## config.mk

```make
export PLATFORM = ihp-sg13g2
export DESIGN_NAME = psw_ctrl
export DESIGN_NICKNAME = d
export VERILOG_FILES = /design/src/rtl/psw_ctrl.sv
export SDC_FILE = /design/constraint.sdc
export NUM_CORES = 1
export LEC_CHECK = 0
export BUFFER_PORTS_ARGS = -buffer_cell sg13g2_buf_2
export CAP_MARGIN = 20
export CORE_MARGIN = 20
export CORE_UTILIZATION = 47
export DETAILED_ROUTE_END_ITERATION = 8
export MAX_ROUTING_LAYER = Metal4
export PLACE_DENSITY_LB_ADDON = 0.05
export SYNTH_ARGS = -nofsm -noshare
export SYNTH_HDL_FRONTEND = slang
export SYNTH_SLANG_ARGS = --single-unit
```

## constraint.sdc

```tcl
create_clock -name clk -period 1.49 [get_ports clk]
set_input_delay 0.298 -clock clk [delete_from_list [all_inputs] [get_ports clk]]
set_output_delay 0.298 -clock clk [all_outputs]
set_load 0.02 [all_outputs]
```

## src/rtl/psw_ctrl.sv

```systemverilog
// psw_ctrl -- processor status word (PSW) controller.
//
// Holds the 16-bit PSW: C[0], Z[1], N[2], SLP[3], V[4], PRI[7:5], reserved[15:8].
// Flag-update requests from the ALU are applied one cycle after acceptance.
// An optional saved-PSW stack handles exception entry (push) and return (pop).
//
// Build option: define PSW_STACK_EN to compile in the exception stack. Without
// it, exc_push/exc_pop are ignored, upd_ready is tied to 1 and the stack
// status outputs are constants (empty, count 0, no error).
//
// Ports:
//   clk, rst_n          clock, asynchronous active-low reset
//   upd_valid/ready     flag-update handshake (ready drops during push/pop)
//   upd_op              0 NOP, 1 ADD, 2 SUB, 3 LOGIC, 4 SHIFT, 5 SETCC, 6 CLRCC, 7 LOAD
//   upd_a/b/res         ALU operands and result, WIDTH bits
//   upd_we              write enable for ADD/SUB/LOGIC flag results
//   upd_cc              field select {V, SLP, N, Z, C} for SETCC/CLRCC
//   exc_push, exc_pri   exception entry with new priority
//   exc_pop             exception return (wins over a simultaneous push)
//   psw_q               registered PSW
//   stk_cnt/full/empty  stack occupancy; stk_err sticky over/underflow flag
module psw_ctrl #(
  parameter int WIDTH = 16,
  parameter int DEPTH = 4
) (
  input  logic                       clk,
  input  logic                       rst_n,
  input  logic                       upd_valid,
  output logic                       upd_ready,
  input  logic [2:0]                 upd_op,
  input  logic [WIDTH-1:0]           upd_a,
  input  logic [WIDTH-1:0]           upd_b,
  input  logic [WIDTH-1:0]           upd_res,
  input  logic                       upd_we,
  input  logic [4:0]                 upd_cc,
  input  logic                       exc_push,
  input  logic [2:0]                 exc_pri,
  input  logic                       exc_pop,
  output logic [15:0]                psw_q,
  output logic [$clog2(DEPTH+1)-1:0] stk_cnt,
  output logic                       stk_full,
  output logic                       stk_empty,
  output logic                       stk_err
);

  localparam int CNT_W = $clog2(DEPTH + 1);

  localparam logic [2:0] OP_NOP   = 3'd0;
  localparam logic [2:0] OP_ADD   = 3'd1;
  localparam logic [2:0] OP_SUB   = 3'd2;
  localparam logic [2:0] OP_LOGIC = 3'd3;
  localparam logic [2:0] OP_SHIFT = 3'd4;
  localparam logic [2:0] OP_SETCC = 3'd5;
  localparam logic [2:0] OP_CLRCC = 3'd6;
  localparam logic [2:0] OP_LOAD  = 3'd7;

  localparam logic [15:0] PSW_RST = 16'h00E0;  // PRI=7, all flags clear

  // ---------------------------------------------------------------------------
  // Flag computation from operand / result signs
  // ---------------------------------------------------------------------------
  logic [WIDTH-1:0] b_neg;
  logic             sgn_a, sgn_b, sgn_r;
  logic             flag_c, flag_v, flag_z;
  logic [15:0]      load_val;
  logic [15:0]      upd_psw;
  logic [15:0]      psw_d;

  // SUB is treated as an add of the negated second operand.
  assign b_neg = -upd_b;
  assign sgn_a = upd_a[WIDTH-1];
  assign sgn_r = upd_res[WIDTH-1];
  assign sgn_b = (upd_op == OP_SUB) ? b_neg[WIDTH-1] : upd_b[WIDTH-1];

  assign flag_c = (sgn_b & sgn_a) | ((sgn_b | sgn_a) & ~sgn_r);
  assign flag_v = (sgn_b == sgn_a) & (sgn_r != sgn_a);
  assign flag_z = (upd_res == '0);

  generate
    if (WIDTH >= 16) begin : g_load_trunc
      assign load_val = upd_a[15:0];
    end else begin : g_load_zext
      assign load_val = {{(16 - WIDTH){1'b0}}, upd_a};
    end
  endgenerate

  // PSW value produced by an accepted update request.
  always_comb begin
    // NOTE: every combinational output gets a default first so no path leaves
    // it unassigned -- otherwise a latch is inferred.
    upd_psw = psw_q;
    case (upd_op)
      OP_ADD, OP_SUB, OP_LOGIC: begin
        if (upd_we) begin
          upd_psw[0] = flag_c;
          upd_psw[1] = flag_z;
          upd_psw[2] = sgn_r;
          upd_psw[4] = flag_v;
        end
      end
      OP_SHIFT: upd_psw[0]   = upd_a[0];
      OP_SETCC: upd_psw[4:0] = psw_q[4:0] | upd_cc;
      OP_CLRCC: upd_psw[4:0] = psw_q[4:0] & ~upd_cc;
      OP_LOAD:  upd_psw      = load_val;
      OP_NOP:   upd_psw      = psw_q;
      default:  upd_psw      = psw_q;
    endcase
  end

`ifdef PSW_STACK_EN
  // ---------------------------------------------------------------------------
  // Saved-PSW stack
  // ---------------------------------------------------------------------------
  logic [15:0]      stk_q [DEPTH];
  logic [15:0]      stk_top;
  logic [CNT_W-1:0] cnt_q, cnt_d;
  logic             err_q, err_d;
  logic             do_push;

  // Push/pop own the cycle; any update request is stalled.
  assign upd_ready = ~(exc_push | exc_pop);
  assign stk_cnt   = cnt_q;
  assign stk_err   = err_q;
  assign stk_full  = (cnt_q == CNT_W'(DEPTH));
  assign stk_empty = (cnt_q == '0);

  // Entry just below the count is the most recently saved PSW.
  always_comb begin
    stk_top = '0;
    for (int i = 0; i < DEPTH; i++) begin
      if (cnt_q == CNT_W'(i + 1)) stk_top = stk_q[i];
    end
  end

  always_comb begin
    psw_d   = psw_q;
    cnt_d   = cnt_q;
    err_d   = err_q;
    do_push = 1'b0;
    if (exc_pop) begin
      if (stk_empty) begin
        err_d = 1'b1;
      end else begin
        cnt_d = cnt_q - CNT_W'(1);
        psw_d = stk_top;
      end
    end else if (exc_push) begin
      if (stk_full) begin
        err_d = 1'b1;
      end else begin
        do_push = 1'b1;
        cnt_d   = cnt_q + CNT_W'(1);
        // Exception entry clears all flags; reserved bits are carried over.
        psw_d   = {psw_q[15:8], exc_pri, 5'b00000};
      end
    end else if (upd_valid) begin
      psw_d = upd_psw;
    end
  end

  always_ff @(posedge clk or negedge rst_n) begin
    // NOTE: state registers use non-blocking assignment so every flop samples
    // the pre-edge values regardless of statement order.
    if (!rst_n) begin
      psw_q <= PSW_RST;
      cnt_q <= '0;
      err_q <= 1'b0;
    end else begin
      psw_q <= psw_d;
      cnt_q <= cnt_d;
      err_q <= err_d;
    end
  end

  always_ff @(posedge clk or negedge rst_n) begin
    // NOTE: the stack is small and must read as zero after reset, so it is
    // built from resettable flops rather than left to an uninitialised RAM.
    if (!rst_n) begin
      for (int i = 0; i < DEPTH; i++) stk_q[i] <= '0;
    end else if (do_push) begin
      for (int i = 0; i < DEPTH; i++) begin
        if (cnt_q == CNT_W'(i)) stk_q[i] <= psw_q;
      end
    end
  end

`else
  // ---------------------------------------------------------------------------
  // Stack compiled out: exception inputs are ignored.
  // ---------------------------------------------------------------------------
  logic unused_exc;

  assign unused_exc = ^{exc_push, exc_pop, exc_pri};
  assign upd_ready  = 1'b1;
  assign stk_cnt    = '0;
  assign stk_full   = 1'b0;
  assign stk_empty  = 1'b1;
  assign stk_err    = 1'b0;
  assign psw_d      = upd_valid ? upd_psw : psw_q;

  always_ff @(posedge clk or negedge rst_n) begin
    if (!rst_n) psw_q <= PSW_RST;
    else        psw_q <= psw_d;
  end
`endif

endmodule

```

Word level (Yosys, flattened, before mapping)

Cells that the tools add are included.

Input bits: 65
Register bits: 16
Output and inout port bits: 23
Word-level logic and storage cells: 42

Add/subtract/negate cells: 1
Equal/unequal tests: 10
Reduce and logical (&&, ||, !) cells: 10
Multiplexer cells: 7
Bitwise operators: 10

Operators with widths:

| operator                                                               | count |
|---|---|
| 16-bit logical NOT                                                     | 1 |
| 16-bit negator                                                         | 1 |
| 3-bit equality test (second input constant)                            | 4 |
| 1-bit case mux with 4 select lines                                     | 2 |
| 2-bit case mux with 4 select lines                                     | 1 |
| 3-bit by 2-bit equality test with 1-bit output (second input constant) | 2 |
| 3-bit AND reduction                                                    | 2 |
| 5-bit AND                                                              | 1 |
| 5-bit NOT                                                              | 1 |
| 5-bit OR                                                               | 1 |
| 2-bit AND reduction                                                    | 2 |
| 4-bit nonzero test                                                     | 1 |
| 1-bit AND                                                              | 3 |
| 3-bit by 1-bit equality test with 1-bit output (second input constant) | 1 |
| 3-bit logical NOT                                                      | 1 |
| 3-bit 2-to-1 mux                                                       | 1 |
| 1-bit case mux with 3 select lines                                     | 1 |
| 3-bit nonzero test                                                     | 1 |
| 3-bit OR reduction                                                     | 1 |
| 1-bit 2-to-1 mux                                                       | 2 |
| 2-bit inequality test (second input constant)                          | 1 |
| 1-bit NOT                                                              | 2 |
| 1-bit OR                                                               | 2 |
| 2-bit OR reduction                                                     | 1 |
| other kinds (2)                                                        | 2 |

Depth between registers and ports, before layout

Gate-level depths: netlist of the first run.

Depth in word-level cells: 7
Depth in mapped cells: 6
Gate-level depth less buffers: 5

Worst setup path after synthesis of the first run

OpenSTA, ideal clock, no wires.

Path type: input port to flip-flop
From: input upd_op[0]
To: register psw_q[4]
Path slack: 0.427 ns
Arrival time: 0.948 ns
Cell stages on the path: 5
Library setup time: 0.116 ns
Buffers on the path: 0
Data required time: 1.374 ns
Cells stage by stage: or2_1 a221oi_1 nand4_1 a21oi_1 or4_1

Longest elaborated chain between the ends: 6
Elaborated cells between the ends (all ways): 15
Those cells by class: 8 x eq/ne; 3 x mux; 1 x bitwise; 3 x reduce/logical

Ends and longest elaborated chain:

| what                                           | line   | text |
|---|---|---|
| from (decl)                                    | 30     | `input logic [2:0] upd_op,` |
| 3-bit by 2-bit equality test with 1-bit output | 73, 92 |  |
| 1-bit 2-to-1 mux                               | 73     | `assign sgn_b = (upd_op == OP_SUB) ? b_neg[WIDTH-1] : upd_b[WIDTH-1];` |
| 1-bit equality test                            | 76     | `assign flag_v = (sgn_b == sgn_a) & (sgn_r != sgn_a);` |
| 1-bit AND                                      | 76     |  |
| 1-bit 2-to-1 mux                               | 94     | `if (upd_we) begin` |
| 1-bit case mux with 4 select lines             | 92     | `case (upd_op)` |
| to (signal assigned)                           | 203    | `else psw_q <= psw_d;` |
| to (decl)                                      | 39     | `output logic [15:0] psw_q,` |

Parallel ways exist; a longest one is shown, timed or not. The select of a mux whose other input is x is not followed.
A chain may end at the register's enable or synchronous reset.

Worst setup path after layout of the first run

Same ends and word-level chain as after synthesis.

==> results of run 1 <==
-- cells in the mapped netlist --
cell type	count
nor2b_1	3
a22oi_1	3
nand2_1	10
nor3_1	5
nand4_1	9
a221oi_1	2
tielo	1
nor2_1	5
inv_1	12
buf_8	1
buf_2	1
and4_1	3
nor4_2	3
a21oi_1	7
or2_1	4
buf_1	10
nand3_1	4
nor4_1	5
dfrbpq_1	16
tiehi	1
nand3b_1	1
or4_1	1
nand2b_1	5
and2_1	1
mux2_1	8
o21ai_1	16
a21o_1	2
-- power by group through the flow --
stage	registers, W	logic [W]	clock network [W]
5_1_grt	0.000718	0.000335	0.000177
6_report	0.000712	0.000305	0.000161
3_5_place_dp	0.000720	0.000306	0
4_1_cts	0.000712	0.000308	0.000163
3_3_place_gp	0.000716	0.000298	0
2_1_floorplan	0.000755	0.000120	0
-- worst max-delay path: stages --
cell      delay, ns
buf_2          0.09
o21ai_1        0.14
a221oi_1       0.30
nand4_1        0.17
a21oi_1        0.10
or4_1          0.09
-- final cells by class --
type / instances / area share
Inverter: 12 / 0.0241
Sequential cell: 16 / 0.289
Clock buffer: 5 / 0.0167
Timing Repair Buffer: 81 / 0.268
Tie cell: 7 / 0.0188
Multi-Input combinational cell: 97 / 0.383
-- cell families after synthesis --
group           share of synthesized area
simple gates                        0.297
compound gates                      0.147
buf+inv                            0.0850
flops                               0.391
mux                                0.0723
other cells                       0.00723
-- per-layer routing --
layer	wire [um]	part of all wire
Metal5	0	0
Metal4	183	0.032
Metal3	2530	0.44
Metal2	2990	0.52
-- worst max path at each step --
stage | startpoint | to | slack (ns) | cells after the start
6_report | upd_op[0] | psw_q[4]$_DFFE_PN0P_ | 0.37 | 6
5_1_grt | upd_op[0] | psw_q[4]$_DFFE_PN0P_ | 0.28 | 6
4_1_cts | upd_op[0] | psw_q[4]$_DFFE_PN0P_ | 0.38 | 6
3_5_place_dp | upd_op[0] | psw_q[4]$_DFFE_PN0P_ | 0.19 | 6
3_3_place_gp | upd_op[0] | psw_q[4]$_DFFE_PN0P_ | 0.27 | 6
2_1_floorplan | upd_op[0] | psw_q[4]$_DFFE_PN0P_ | 0.43 | 5
-- metrics by stage --
| stage | hold slack, ns | cells | worst slack (ns) | utilization |
|---|---|---|---|---|
| after global placement | 0.273 | 213 | 0.267 | 0.680 |
| after global routing | 0.243 | 218 | 0.280 | 0.691 |
| after CTS | 0.247 | 218 | 0.377 | 0.691 |
| after detailed placement | 0.273 | 213 | 0.190 | 0.680 |
| final | 0.247 | 218 | 0.372 | 0.691 |
| after floorplan | 0.263 | 144 | 0.427 | - |
==> metrics.txt, run 1 <==
max reg flops=16; routability cong.=0.767; CTS tree=done; DR vias/cell=5.54; gr usage total=0.102; Die W=105 um; Die Y-Extent=105 um; final instance area=2710 um2; via count=1208; Fin. Hold Viols=0; relative slew slack=0.861; Clock transition at path regs=0.06 ns; I/O pins=88; P_int=0.000889 W; Final Power=0.00118 W; hold worst-path end=psw_q[5]$_DFFE_PN1P_; GRT Metal4 Usage=0.00403; pin count of the biggest net entering global routing=9; Pwr Density=435 nW/um2; Rows=16; clk sinks=16; n_taps=0; initial drt markers=103; sequential fraction of the synthesis area=0.391; max-fanout violation count=0; Syn Inst Count=139; DRT Pass-1 Iters=4; busiest layer in global routing=Metal2; root buffer cell=buf_2; switching part of the total power=0.245; Reg with most FFs=psw_q; Max IR drop VDD=0.00340 V; Final Skew=0 ns; Tcrit/Tclk final=0.751; Fillers=211; Max Slew Vio Count=0; critical path class=input pin to flip-flop; Clock Path Buffers=2; most frequent cells in the layout=buf_2, o21ai_1, dfrbpq_1; area of the multi-input gates=1040 um2; wire length per cell=26.2 um; wirelength, routed=5710 um; DIE AREA=11100 um2; Antenna Nets Post-Route=0; grt Metal2 use=0.184; #FFs+latches synth=16; H-tree depth=2; Final HPWL DP=4920 um; setup slack, reg-to-reg=0.45 ns; final net count=285; NetSw=0.000289 W; worst reg2reg endpoint=psw_q[4]$_DFFE_PN0P_; Top Registers=psw_q (16); clock network power share=0.137; Leak=89.1 nW; drt drc=0; total CTS buffers=5; Initial Util=0.512; reg2reg start=psw_q[4]$_DFFE_PN0P_; fmax=0.894 GHz; share of total power in sequential cells=0.604; vias in the first global route=1277; PostCTS Resize Cnt=0; initial antenna violation count=0; placeable core region=3920 um2; # setup viols final=0; register area=784 um2; Setup TNS=0 ns; CP Capture Type=flip-flop; fraction of layout instances using a drive strength above 1=0.385; Worst setup SP type=input pin; total gr overflow=0; area share of the leading cell type in the synthesized netlist=0.391; CTS Hold Bufs=0; Comb pwr share=0.259; Final min period=1.12 ns; commonest non-fill, non-tap cell in the layout=buf_2; Metal3 usage=0.114; I/O Buffers=75; status=complete, no violations; first-pass GRT wire length=8480 um; synth top area cells=dfrbpq_1, mux2_1, o21ai_1; Syn Std Cell Area=2010 um2; hold path start=upd_a[5]; CP arrival=1.20 ns; synth unique cells=27; data required time at the worst endpoint=1.57 ns; Yosys top cell by area=dfrbpq_1; CP max FO=8; worst slew pin tran=0.349 ns; Worst-Skew Late Latency=0.19 ns; number of setup buffers added after CTS=0; number of max-cap violations=0; placed inst area=2660 um2; Avg Cell Area, Syn=14.4 um2; worst hold stages=2; Ys Warns=1; ant diodes=0; RSZ-0062 raised after global routing=false; reg2reg path depth=5; HP Class=input pin to flip-flop; Layout area overhead=35.0%
(Power assumes the default switching activity.)
==> inputs of run 2 (changes only) <==
CORE_ASPECT_RATIO = 1.2   (was unset)
CORE_UTILIZATION = 39   (was 47)
clock period = 0.95 ns   (was 1.49 ns; I/O delays follow)
==> metrics.txt, run 2 (synthesis results as in run 1) <==
relative slew slack=0.913 (+0.0520); gr usage total=0.0921 (-0.00962); # setup viols final=0 (unchanged); Max IR drop VDD=0.00594 V (+75%); Fillers=299 (+42%); WL Metal4=128 um (-30%); Final Power=0.00205 W (+74%); Initial Util=0.407 (-0.105); I/O pins=88 (unchanged); commonest non-fill, non-tap cell in the layout=buf_2; Worst-Skew Late Latency=0.18 ns (about the same); DIE AREA=12500 um2 (+13%); max reg flops=16 (unchanged); area of the multi-input gates=1040 um2 (+0.35%); final instance area=2990 um2 (+10%); wirelength, routed=5870 um (+2.9%); Rows=20 (+4); H-tree depth=2 (unchanged); Metal3 routed WL=2330 um (-7.9%); Reg with most FFs=psw_q; initial drt markers=58 (-44%); Top Registers=psw_q (16); delay-heaviest family, CP=simple AND/OR/NAND/NOR gates; Die Y-Extent=119 um (+13%); clk sinks=16 (unchanged); RSZ-0062 raised after global routing=true; Fin. Hold Viols=0 (unchanged); Die W=105 um (+0.13%); Metal2 WL=3410 um (+14%); CTS Hold Bufs=0 (unchanged); Setup TNS=0 ns (unchanged); initial antenna violation count=0 (unchanged); vias in the first global route=1318 (+3.2%); DR vias/cell=5.22 (-5.9%); CP arrival=0.97 ns (-0.23 ns); register area=786 um2 (+0.23%); Clock transition at path regs=0.04 ns (-0.02 ns); most frequent cells in the layout=buf_2, buf_1, o21ai_1; CTS tree=done; Final Skew=0 ns (unchanged); first-pass GRT wire length=8810 um (+3.8%); number of max-cap violations=0 (unchanged); number of setup buffers added after CTS=0 (unchanged); HP Class=input pin to flip-flop; Antenna Nets Post-Route=0 (unchanged); ant diodes=0 (unchanged); Final HPWL DP=5010 um (+1.9%); Final min period=0.899 ns; root buffer cell=buf_4; critical path class=input pin to flip-flop; via count=1283 (+6.2%); cell chain of the critical path=buf_2 -> buf_1 -> nand2b_1 -> nor2_2 -> nand2_1 -> nor2b_1 -> or4_1; total CTS buffers=5 (unchanged); wire length per cell=23.9 um (-8.8%); routability cong.=0.679 (-11%); worst slew pin tran=0.219 ns (-0.130 ns); Clock Path Buffers=2 (unchanged); drt drc=0 (unchanged); max-fanout violation count=0 (unchanged); fraction of layout instances using a drive strength above 1=0.386 (+0.000858); Layout area overhead=48.8%; CP max-delay cell=or4_1; CP max FO=6 (-2); placeable core region=4940 um2 (+26%); Pwr Density=686 nW/um2 (+58%); Worst setup SP type=input pin; I/O Buffers=75 (unchanged); pin count of the biggest net entering global routing=9 (unchanged); CP Capture Type=flip-flop; crit path buf inv count=2 (+1); Leak=135 nW (+52%); fmax=1.11 GHz; status=complete, no violations; DRT Pass-1 Iters=6 (+2); pre-CTS setup slack=-0.144 ns (-0.334 ns); n_taps=0 (unchanged); total gr overflow=0 (unchanged); Max Slew Vio Count=0 (unchanged); Setup WS post-layout=0.0509 ns (-0.321 ns); data required time at the worst endpoint=1.02 ns (-0.55 ns); placed inst area=2870 um2 (+7.8%); Tcrit/Tclk final=0.946; final net count=310 (+8.8%); largest stage delay on the critical path=0.19 ns (-0.11 ns); final core occ=0.605 (-0.0861); PostCTS Resize Cnt=0 (unchanged)
run 2: cell types whose count changed in the layout (fill, tap and decap cells not counted), sizes merged:
cell,change
buf,+28
run 2: per-layer routing:
layer   share of wire  up-vias  GRT usage
Metal5              0        -          -
Metal4          0.022        0          0
Metal3           0.40       30     0.0920
Metal2           0.58      540      0.184
Metal1              -      713          -
run 2: power breakdown:
group,internal [W],switching (W)
combinational,0.000258,0.000266
clock,0.000229,0.000177
sequential,0.00107,0.0000468
total,0.00156,0.000490
run 2: final cells by class:
type                       count  share of cell area
tie                            7              0.0170
timing repair buffer         106               0.318
sequential                    16               0.263
clock buffer                   8              0.0316
inverter                      12              0.0219
multi-input combinational     97               0.349
run 2: worst paths after layout:
path / start / endpoint / slack (ns) / depth (start not counted)
hold / removal: upd_a[5] / psw_q[5]$_DFFE_PN1P_ / 0.14 / 2
max in group asynchronous: rst_n / psw_q[8]$_DFFE_PN0P_ / 0.49 / 2
setup reg to reg: psw_q[4]$_DFFE_PN0P_ / psw_q[4]$_DFFE_PN0P_ / 0.05 / 6
setup / recovery: upd_op[1] / psw_q[4]$_DFFE_PN0P_ / 0.05 / 7
min in group asynchronous: rst_n / psw_q[5]$_DFFE_PN1P_ / 0.18 / 1
hold reg to reg: psw_q[5]$_DFFE_PN1P_ / psw_q[5]$_DFFE_PN1P_ / 0.28 / 2
run 2: through the flow:
stage / instances / hold slack [ns]
global placement: 238 / 0.271
floorplan: 144 / 0.263
detailed placement: 238 / 0.278
global route: 246 / 0.141
finish: 246 / 0.144
CTS: 246 / 0.138
